File: config.mk
export PLATFORM = asap7
export DESIGN_NAME = traffic_phase_scheduler
export DESIGN_NICKNAME = d
export VERILOG_FILES = /design/src/rtl/traffic_pkg.sv /design/src/rtl/rr_arbiter4.sv /design/src/rtl/traffic_phase_scheduler.sv
export SDC_FILE = /design/constraint.sdc
export NUM_CORES = 1
export LEC_CHECK = 0
export ABC_CLOCK_PERIOD_IN_PS = 980
export BUFFER_PORTS_ARGS = -buffer_cell BUFx2_ASAP7_75t_R
export CELL_PAD_IN_SITES_DETAIL_PLACEMENT = 0
export CELL_PAD_IN_SITES_GLOBAL_PLACEMENT = 1
export CORE_MARGIN = 0.75
export CORE_UTILIZATION = 48
export CORNER = WC
export CTS_CLUSTER_SIZE = 20
export DETAILED_ROUTE_END_ITERATION = 10
export GPL_TIMING_DRIVEN = 0
export PLACE_DENSITY = 0.89
export SKIP_CTS_REPAIR_TIMING = 1
export SLEW_MARGIN = 10
export SYNTH_ARGS = -nofsm -noshare
export SYNTH_HDL_FRONTEND = slang
export SYNTH_SLANG_ARGS = --single-unit
File: constraint.sdc
# times in ps, capacitances in fF
create_clock -name clk -period 980 [get_ports clk]
set_clock_uncertainty 20 [all_clocks]
set_input_delay 196 -clock clk [delete_from_list [all_inputs] [get_ports clk]]
set_output_delay 196 -clock clk [all_outputs]
set_load 1 [all_outputs]
File: src/rtl/traffic_pkg.sv
// Shared types and light encodings for the four-way phase scheduler.
package traffic_pkg;

  typedef enum logic [1:0] {
    DIR_N = 2'd0,
    DIR_S = 2'd1,
    DIR_E = 2'd2,
    DIR_W = 2'd3
  } dir_e;

  typedef enum logic [1:0] {
    IDLE   = 2'd0,
    GREEN  = 2'd1,
    YELLOW = 2'd2,
    ALLRED = 2'd3
  } phase_e;

  localparam logic [2:0] LIGHT_GREEN  = 3'b001;
  localparam logic [2:0] LIGHT_YELLOW = 3'b010;
  localparam logic [2:0] LIGHT_RED    = 3'b100;

endpackage

File: src/rtl/rr_arbiter4.sv
// Combinational round-robin pick: first requester strictly after 'last',
// wrapping N,S,E,W, with 'last' itself considered at lowest priority.
module rr_arbiter4
  import traffic_pkg::*;
(
  input  logic [3:0] req,
  input  dir_e       last,
  output dir_e       grant,
  output logic       valid
);

  logic [1:0] cand [4];
  logic [3:0] hit;

  for (genvar gi = 0; gi < 4; gi++) begin : g_cand
    assign cand[gi] = 2'(last) + 2'(gi + 1);
    assign hit[gi]  = req[cand[gi]];
  end

  // Walk from lowest to highest priority so the nearest hit wins.
  always_comb begin
    grant = last;
    valid = 1'b0;
    for (int k = 3; k >= 0; k--) begin
      if (hit[k]) begin
        grant = dir_e'(cand[k]);
        valid = 1'b1;
      end
    end
  end

endmodule

File: src/rtl/traffic_phase_scheduler.sv
// Demand-actuated four-way signal scheduler: round-robin green allocation
// bounded by min/max green, followed by yellow and all-red clearance.
module traffic_phase_scheduler
  import traffic_pkg::*;
#(
  parameter int GREEN_MIN = 4,
  parameter int GREEN_MAX = 10,
  parameter int YELLOW_T  = 3,
  parameter int ALLRED_T  = 1,
  parameter int CNT_W     = 4
) (
  input  logic       clk,
  input  logic       reset,
  input  logic       tick,
  input  logic [3:0] req,
  output logic [2:0] north_dir,
  output logic [2:0] south_dir,
  output logic [2:0] east_dir,
  output logic [2:0] west_dir,
  output logic [1:0] grant_dir,
  output logic       phase_active
);

  if (GREEN_MIN < 1 || GREEN_MAX < GREEN_MIN || YELLOW_T < 1 || ALLRED_T < 1 ||
      (2 ** CNT_W) <= GREEN_MAX || (2 ** CNT_W) <= YELLOW_T ||
      (2 ** CNT_W) <= ALLRED_T) begin : g_param_check
    $fatal(1, "traffic_phase_scheduler: illegal timing parameters");
  end

  localparam logic [CNT_W:0]   GMIN_W = (CNT_W + 1)'(GREEN_MIN);
  localparam logic [CNT_W:0]   GMAX_W = (CNT_W + 1)'(GREEN_MAX);
  localparam logic [CNT_W:0]   YEL_W  = (CNT_W + 1)'(YELLOW_T);
  localparam logic [CNT_W:0]   AR_W   = (CNT_W + 1)'(ALLRED_T);
  localparam logic [CNT_W-1:0] GMAX_C = CNT_W'(GREEN_MAX);

  phase_e           phase_q, phase_d;
  logic [CNT_W-1:0] cnt_q, cnt_d;
  dir_e             grant_q, grant_d;
  dir_e             last_q, last_d;
  logic             active_q, active_d;
  logic [2:0]       light_q [4];
  logic [2:0]       light_d [4];

  logic [CNT_W:0]   elapsed;
  logic [3:0]       others;
  dir_e             arb_last, arb_grant;
  logic             arb_valid;

  assign elapsed = {1'b0, cnt_q} + 1'b1;
  assign others  = req & ~(4'b0001 << grant_q);

  // Leaving ALLRED the just-served direction becomes 'last' on the same edge,
  // so the arbiter must already see it as such.
  assign arb_last = (phase_q == ALLRED) ? grant_q : last_q;

  rr_arbiter4 u_arb (
    .req   (req),
    .last  (arb_last),
    .grant (arb_grant),
    .valid (arb_valid)
  );

  always_comb begin
    phase_d = phase_q;
    cnt_d   = cnt_q;
    grant_d = grant_q;
    last_d  = last_q;
    case (phase_q)
      IDLE: begin
        if (arb_valid) begin
          phase_d = GREEN;
          grant_d = arb_grant;
          cnt_d   = '0;
        end
      end
      GREEN: begin
        if (tick) begin
          if (others != 4'd0 &&
              ((!req[grant_q] && elapsed >= GMIN_W) || elapsed >= GMAX_W)) begin
            phase_d = YELLOW;
            cnt_d   = '0;
          end else if (elapsed >= GMAX_W) begin
            cnt_d = GMAX_C;
          end else begin
            cnt_d = elapsed[CNT_W-1:0];
          end
        end
      end
      YELLOW: begin
        if (tick) begin
          if (elapsed == YEL_W) begin
            phase_d = ALLRED;
            cnt_d   = '0;
          end else begin
            cnt_d = elapsed[CNT_W-1:0];
          end
        end
      end
      ALLRED: begin
        if (tick) begin
          if (elapsed == AR_W) begin
            last_d = grant_q;
            cnt_d  = '0;
            if (arb_valid) begin
              phase_d = GREEN;
              grant_d = arb_grant;
            end else begin
              phase_d = IDLE;
            end
          end else begin
            cnt_d = elapsed[CNT_W-1:0];
          end
        end
      end
      default: phase_d = IDLE;
    endcase
    active_d = (phase_d == GREEN) || (phase_d == YELLOW);
  end

  for (genvar gi = 0; gi < 4; gi++) begin : g_light
    assign light_d[gi] = (grant_d != dir_e'(gi)) ? LIGHT_RED    :
                         (phase_d == GREEN)      ? LIGHT_GREEN  :
                         (phase_d == YELLOW)     ? LIGHT_YELLOW : LIGHT_RED;
  end

  always_ff @(posedge clk) begin
    if (reset) begin
      phase_q  <= IDLE;
      cnt_q    <= '0;
      grant_q  <= DIR_N;
      last_q   <= DIR_W;
      active_q <= 1'b0;
      for (int i = 0; i < 4; i++) light_q[i] <= LIGHT_RED;
    end else begin
      phase_q  <= phase_d;
      cnt_q    <= cnt_d;
      grant_q  <= grant_d;
      last_q   <= last_d;
      active_q <= active_d;
      for (int i = 0; i < 4; i++) light_q[i] <= light_d[i];
    end
  end

  assign north_dir    = light_q[0];
  assign south_dir    = light_q[1];
  assign east_dir     = light_q[2];
  assign west_dir     = light_q[3];
  assign grant_dir    = grant_q;
  assign phase_active = active_q;

endmodule

==> results of run 1 <==
power by group:
group	switching [mW]	internal, mW
clock network	0.00603	0.00324
logic	0.00441	0.00404
registers	0.000477	0.0226
registers in the layout (all words and copies together) (netlist names):
signal,cells
light_q,12
phase_active,1
grant_dir,2
last_q,2
cnt_q,4
phase_q,2
cells by family (layout without fill, tap and decap cells):
kind of cell / after synthesis / after routing
simple gates: 64 / 64
compound gates: 47 / 47
flops: 23 / 23
xor+xnor: 2 / 2
buf+inv: 33 / 56
through the flow:
stage	total power [mW]	worst slack, ps	util, %	cells	hold slack (ps)
6_report	0.0411	413	57.7	238	85.4
5_1_grt	0.0422	403	57.7	238	87.8
4_1_cts	0.0411	414	57.7	238	86.1
3_5_place_dp	0.0328	336	56.9	234	85.1
3_3_place_gp	0.0326	337	56.9	234	84.2
2_1_floorplan	0.0309	383	-	169	80.6
layout make-up:
class | count | share of cell area (%)
Buffer | 6 | 2.34
Clock buffer | 4 | 1.27
Inverter | 27 | 5.58
Multi-Input combinational cell | 113 | 49.8
Sequential cell | 23 | 29.2
Tap cell | 46 | 5.83
Timing Repair Buffer | 19 | 6.02
critical path, delay by kind of cell:
family                 cells  cell delay, ps
buffers and inverters      2              52
AOI/OAI and AO/OA          2              95
and+or+nand+nor            5             248
cell usage after synthesis:
cell type / count / share of area, %
XNOR2x2: 1 / 0.80
BUFx4f: 1 / 0.58
OR3x1: 8 / 3.5
AND4x1: 1 / 0.51
NAND2x1: 14 / 6.1
BUFx3: 4 / 1.8
OA21x2: 10 / 5.1
AO22x1: 1 / 0.66
INVx4: 2 / 0.88
DFFHQNx1: 23 / 34
BUFx2: 1 / 0.36
OR5x1: 2 / 1.2
OAI22x1: 1 / 0.73
OR2x2: 3 / 1.3
OR4x1: 2 / 1.0
OA211x2: 5 / 2.9
XOR2x2: 1 / 0.80
INVx2: 1 / 0.29
AND3x1: 14 / 6.1
NOR2x1: 7 / 3.1
AO33x2: 1 / 0.73
OA22x2: 1 / 0.73
AO21x1: 17 / 7.4
INVx1: 24 / 5.3
AND5x2: 1 / 1.5
AND3x2: 4 / 2.0
AOI211x1: 4 / 3.5
AOI21x1: 5 / 2.9
AND2x2: 8 / 3.5
OAI21x1: 2 / 1.2
final timing paths:
check,end,slack [ps],depth (start not counted)
min,last_q[1],85,2
max,light_q[2][0],413,9
max reg2reg,light_q[3][2],432,7
min reg2reg,last_q[1],85,2
per-layer routing:
| metal | GRT usage (%) | routed length [µm] |
|---|---|---|
| M7 | 0 | 0 |
| M6 | 0 | 0 |
| M5 | 2.47 | 8 |
| M4 | 0.965 | 19 |
| M3 | 17.4 | 186 |
| M2 | 14.3 | 122 |
placed cells by master (no fill, tap or decap):
| cell type | Yosys | layout |
|---|---|---|
| INVx1 | 24 | 24 |
| BUFx2 | 1 | 24 |
| DFFHQNx1 | 23 | 23 |
| AO21x1 | 17 | 17 |
| NAND2x1 | 14 | 14 |
| AND3x1 | 14 | 14 |
| OA21x2 | 10 | 10 |
| AND2x2 | 8 | 8 |
| OR3x1 | 8 | 8 |
| NOR2x1 | 7 | 7 |
| OA211x2 | 5 | 5 |
| AOI21x1 | 5 | 5 |
| BUFx3 | 4 | 4 |
| AOI211x1 | 4 | 4 |
| AND3x2 | 4 | 4 |
| OR2x2 | 3 | 3 |
| INVx4 | 2 | 2 |
| OR5x1 | 2 | 2 |
| OR4x1 | 2 | 2 |
| OAI21x1 | 2 | 2 |
| INVx2 | 1 | 1 |
| BUFx4f | 1 | 1 |
| AND5x2 | 1 | 1 |
| AO33x2 | 1 | 1 |
| AO22x1 | 1 | 1 |
| XOR2x2 | 1 | 1 |
| AND4x1 | 1 | 1 |
| OA22x2 | 1 | 1 |
| XNOR2x2 | 1 | 1 |
| OAI22x1 | 1 | 1 |
==> flow_summary.ini, run 1 <==
[cts]
root_buffer = BUFx2
tritoncts = done
numCtsBuffers = 3
clock_path_buffers = 2
cts_sinks = 23
insertion_delay_ps = 70
cts.reportedPaths.clkPinSlew_ps = 54
htree_levels = 1

[synthesis]
synth_comb_area_leader = simple AND/OR/NAND/NOR gates
netlist_area_um2 = 20.0
synth.avg_cell_area_um2 = 0.118
synth-simple-area-share_pct = 29.8
synth_compound_area_share_pct = 25.9
synth_cell_type_count = 30
ys_seq_area_share_pct = 33.6
ys_warn_count = 1
synthAdderAreaFrac_pct = 0
synth_xor_area_share_pct = 1.60
syn-num-nets = 176
synthCells = 169
ys_ff_latch = 23

[global_route]
grt_max_degree = 13
grt_pass1_vias = 1433
grt_util_all_layers_pct = 7.34
overflow = 0
grt_pass1_wl_um = 578

[sta]
hold_viol = 0
maxSlewHeadroom_pct = 62.2
fin_crit_ps = 567
slew_viol_final = 0
tightest_slew_ps = 121
rsz0062_at_grt = no
fin_crit_sh_pct = 57.9
max_freq_ghz = 1.76
fin_setup_tns_ps = 0
setup_viol = 0

[setup_path]
critPathArrivalTime_ps = 594
slowest_stage = AND5x2
crit_chain = BUFx2 > AND5x2 > NAND2x1 > AO21x1 > OR3x1 > OA21x2 > OR2x2 > INVx4 > AND3x2
crit_path_start = tick
cp.required_ps = 1007
max_stage_delay_ps = 74
crit_path_start_kind = input port
worstSetupPathType = input port to register
r2r-start = grant_dir[1]
end_kind = register
crit_fanout = 7

[route]
wl_per_cell_um = 1.41
drc = 0
antenna_left = 0
wl_um = 336
vias = 1471
firstDrtPassIters = 2
routed_via_density = 6.18
first_iter_violations = 9

[place]
place_congestion = 0.490
port_buffers = 19
dp_hpwl_um = 273
placed_area_um2 = 22.7

[finish]
drive_gt1_share_pct = 34.9
fillerInstances = 239
nets = 200
multi_input_area_um2 = 11.5
syn_to_final_growth_pct = 15.1
diodes = 0
register_area_um2 = 6.71
final_area_um2 = 23.0

[power_and_ir_drop]
p_leak_nw = 285
peakVddDrop_mv = 0.603
power.density_nw_per_um2 = 1790

[job]
cap_violations = 0

[floorplan]
ioPinCount = 22
core_region_area_um2 = 39.9
die_height_um = 7.95
dieArea_um2 = 63.3
row_count = 23
floorplan.initialDensity_pct = 50.1
die_x_um = 7.95

[min_path]
hold_start = last_q[1]
hold_class = register to register

[run_status]
outcome = completed
No activity file was read; power rests on OpenSTA's default activity.
==> inputs of run 2 (changes only) <==
ABC_CLOCK_PERIOD_IN_PS = 530   (was 980)
CORE_UTILIZATION = 44   (was 48)
PLACE_DENSITY = 0.83   (was 0.89)
clock period = 530 ps   (was 980 ps; I/O delays follow)
==> flow_summary.ini, run 2 (synthesis gave the netlist of run 1 again) <==
[run_status]
outcome = completed

[power_and_ir_drop]
pwr-share-comb_pct = 20.5
p_sw_share_pct = 25.9
p_int_uw = 60.7
p_leak_nw = 311
power_switching_uw = 21.3
power.share.clock_pct = 27.6
power_frac_seq_pct = 51.9
peakVddDrop_mv = 1.17
power.density_nw_per_um2 = 3390
totalPowerFinal_uw = 82.3

[route]
firstDrtPassIters = 2
routed_via_density = 5.93
antenna_left = 0
wl_per_cell_um = 1.43
first_iter_violations = 16
wl_um = 361
drc = 0
vias = 1495

[place]
port_buffers = 19
place_congestion = 0.493
dp_hpwl_um = 273
pre_cts_slack_ps = -25.7

[floorplan]
die_height_um = 8.24
die_x_um = 8.24
floorplan.initialDensity_pct = 46.1
core_region_area_um2 = 43.4
dieArea_um2 = 67.9
row_count = 24
ioPinCount = 22

[global_route]
grt_util_all_layers_pct = 6.82
overflow = 0
grt_pass1_vias = 1353
grt_pass1_wl_um = 600
grt_max_degree = 14

[setup_path]
critical_path.most_common_cell = OA21x2
end_kind = register
crit_path_start_kind = register
critPathArrivalTime_ps = 550
max_stage_delay_ps = 98
slowest_stage = DFFHQNx1
worstSetupPathType = register to register
cp.required_ps = 562
crit_fanout = 10
crit_chain = BUFx6f > OA21x2 > AO21x2 > OA211x2 > OR3x1 > OA21x2 > OR2x2 > INVx4 > AND3x2

[finish]
largest-register = light_q
layout_common_cells = BUFx2 (35), INVx1 (24), DFFHQNx1 (22)
layout_commonest_cell = BUFx2
diodes = 0
syn_to_final_growth_pct = 21.6
largest_reg_flops = 12
drive_gt1_share_pct = 40.7
nets = 212
reg.largest.list = light_q (12), cnt_q (4)

[min_path]
hold_class = input port to register

[sta]
hold_viol = 0
fin_setup_tns_ps = 0
fin_crit_sh_pct = 97.8
max_freq_ghz = 1.93
fin_crit_ps = 519
slew_viol_final = 0
tightest_slew_ps = 86.3
maxSlewHeadroom_pct = 73.0
setup_viol = 0
setup_ws_ps = 11.4

[cts]
root_buffer = BUFx2
htree_levels = 1
tritoncts = done
cts.reportedPaths.clkPinSlew_ps = 59
numCtsBuffers = 3
clock_path_buffers = 2
cts_sinks = 23
insertion_delay_ps = 72

[job]
cap_violations = 0
run 2: final timing paths:
kind                                 start            end  slack [ps]  depth (start not counted)
worst max-delay path            phase_q[0]  light_q[3][0]          11                          9
worst min register to register   last_q[1]      last_q[1]          85                          2
worst max register to register  phase_q[0]  light_q[3][0]          11                          9
worst min-delay path                 reset       cnt_q[3]          47                          2
run 2: worst max-delay path: cells and delay by family (launching register included):
kind | cells | cell delay, ps
DFF | 1 | 98
AOI/OAI and AO/OA | 4 | 187
buffers and inverters | 2 | 58
and+or+nand+nor | 3 | 134
run 2: layout make-up:
| class | count | area (µm²) |
|---|---|---|
| Buffer | 6 | 0.627 |
| Timing Repair Buffer | 31 | 2.26 |
| Multi-Input combinational cell | 113 | 11.6 |
| Sequential cell | 23 | 6.72 |
| Fill cell | 238 | 19.1 |
| Tap cell | 48 | 1.40 |
| Clock buffer | 4 | 0.423 |
| Inverter | 27 | 1.28 |
run 2: power by group through the flow:
stage | Clock, mW | Sequential, mW | Combinational, mW
finish | 0.0227 | 0.0427 | 0.0169
floorplan | 0 | 0.0444 | 0.0125
detailed placement | 0 | 0.0445 | 0.0159
CTS | 0.0232 | 0.0428 | 0.0159
global route | 0.0247 | 0.0429 | 0.0177
global placement | 0 | 0.0445 | 0.0157
run 2: per-layer routing:
| metal | wire [µm] | track usage [%] | up-vias |
|---|---|---|---|
| M7 | 0 | 0 | - |
| M6 | 0 | 0 | 0 |
| M5 | 13 | 2.07 | 0 |
| M4 | 23 | 2.21 | 18 |
| M3 | 184 | 13.6 | 58 |
| M2 | 139 | 15.0 | 773 |
| M1 | - | - | 646 |
run 2: through the flow:
stage,hold WS [ps],util (%),std cells,area [µm²]
finish,47.4,56.0,252,24.3
global route,43.6,56.0,252,24.3
CTS,44.6,53.5,240,23.2
detailed placement,86.2,52.5,236,22.8
global placement,84.8,52.5,236,22.8
floorplan,80.6,-,169,20.0
==> inputs of run 3 (changes only) <==
--- a/config.mk
+++ b/config.mk
@@ -8,3 +8,3 @@
 export ABC_CLOCK_PERIOD_IN_PS = 530
-export BUFFER_PORTS_ARGS = -buffer_cell BUFx2_ASAP7_75t_R
+export CAP_MARGIN = 20
 export CELL_PAD_IN_SITES_DETAIL_PLACEMENT = 0
@@ -12,3 +12,3 @@
 export CORE_MARGIN = 0.75
-export CORE_UTILIZATION = 44
+export CORE_UTILIZATION = 48
 export CORNER = WC
@@ -16,2 +16,3 @@
 export DETAILED_ROUTE_END_ITERATION = 10
+export DONT_BUFFER_PORTS = 1
 export GPL_TIMING_DRIVEN = 0
==> constraint.sdc (replaced) <==
# times in ps, capacitances in fF
create_clock -name clk -period 530 [get_ports clk]
set_clock_uncertainty 20 [all_clocks]
set_input_delay 159 -clock clk [delete_from_list [all_inputs] [get_ports clk]]
set_output_delay 159 -clock clk [all_outputs]
set_load 1 [all_outputs]
==> flow_summary.ini, run 3 (synthesis gave the netlist of run 1 again) <==
[route]
routed_via_density = 6.25
first_iter_violations = 36
vias = 1438
wl_um = 341
firstDrtPassIters = 4
antenna_left = 0
drc = 0
wl_per_cell_um = 1.48

[floorplan]
floorplan.initialDensity_pct = 50.1
die_x_um = 7.95
ioPinCount = 22
die_height_um = 7.95
core_region_area_um2 = 39.9
row_count = 23
dieArea_um2 = 63.3

[finish]
fillerInstances = 216
largest-register = light_q
syn_to_final_growth_pct = 14.7
largest_reg_flops = 12
layout_commonest_cell = INVx1
final_area_um2 = 22.9
final_core_util_pct = 57.5
layout_common_cells = INVx1 (24), DFFHQNx1 (22), AO21x1 (16)
nets = 192
diodes = 0
reg.largest.list = light_q (12), cnt_q (4)
drive_gt1_share_pct = 33.7

[power_and_ir_drop]
power.density_nw_per_um2 = 3520
p_leak_nw = 285
peakVddDrop_mv = 1.46
totalPowerFinal_uw = 80.7

[place]
placed_area_um2 = 21.5
dp_hpwl_um = 261
port_buffers = 0
place_congestion = 0.494

[setup_path]
end_kind = register
cp.required_ps = 562
crit_chain = BUFx6f > OA21x2 > AO21x1 > OA211x2 > OR3x1 > OA21x2 > OR2x2 > INVx4 > AND3x2
crit_fanout = 10
critical_path.most_common_cell = OA21x2
worstSetupPathType = register to register
crit_path_start_kind = register
max_stage_delay_ps = 99
critPathArrivalTime_ps = 553
slowest_stage = DFFHQNx1

[global_route]
overflow = 0
grt_util_all_layers_pct = 6.98
grt_pass1_wl_um = 551
grt_max_degree = 14
grt_pass1_vias = 1324

[sta]
max_freq_ghz = 1.92
fin_crit_sh_pct = 98.3
slew_viol_final = 0
hold_viol = 0
setup_viol = 0
tightest_slew_ps = 86.1
fin_crit_ps = 521
whs_ps = 84.1
maxSlewHeadroom_pct = 73.1

[cts]
root_buffer = BUFx2
htree_levels = 1
numCtsBuffers = 3
cts.reportedPaths.clkPinSlew_ps = 60
tritoncts = done
insertion_delay_ps = 71
clock_path_buffers = 2
cts_sinks = 23

[run_status]
outcome = completed

[job]
cap_violations = 0

[min_path]
hold_class = register to register
## run 3: power breakdown
group	internal (mW)	switching, mW	total (mW)
Combinational	0.00733	0.00760	0.0151
Clock	0.0108	0.0121	0.0229
Sequential	0.0419	0.000709	0.0427
Total	0.0600	0.0204	0.0807
## run 3: per-layer routing
layer,routed length [µm],track usage [%],up-vias
M5,9,2.32,0
M7,0,0,-
M2,135,15.5,753
M1,-,-,606
M3,167,14.4,69
M4,28,1.52,10
M6,0,0,0
## run 3: final cells by class
cell class	count	area, µm²	area share (%)
inverters	27	1.28	5.59
plain buffers	6	0.802	3.50
clock buffers	4	0.423	1.84
multi-input cells	113	11.5	50.3
flip-flops and latches	23	6.72	29.3
well taps	46	1.34	5.85
repair buffers	11	0.831	3.62
## run 3: worst max-delay path: cells and delay by family (launching register included)
kind / cells / cell delay [ps]
AO/OA/AOI/OAI: 4 / 187
AND/OR/NAND/NOR: 3 / 133
flip-flops: 1 / 99
buffers and inverters: 2 / 61
## run 3: worst paths after layout
kind,startpoint,to,slack (ps),depth (start not counted)
max,phase_q[1],light_q[2][0],9,9
min,last_q[0],last_q[0],84,2
max reg2reg,phase_q[1],light_q[2][0],9,9
min reg2reg,last_q[0],last_q[0],84,2
## run 3: through the flow
| stage | setup TNS (ps) | cells | worst slack (ps) |
|---|---|---|---|
| floorplan | -92.0 | 169 | -13.2 |
| global placement | -288 | 215 | -37.4 |
| detailed placement | -311 | 215 | -41.7 |
| CTS | -75.4 | 219 | -14.7 |
| global route | -11.9 | 230 | -3.61 |
| finish | 0 | 230 | 9.00 |
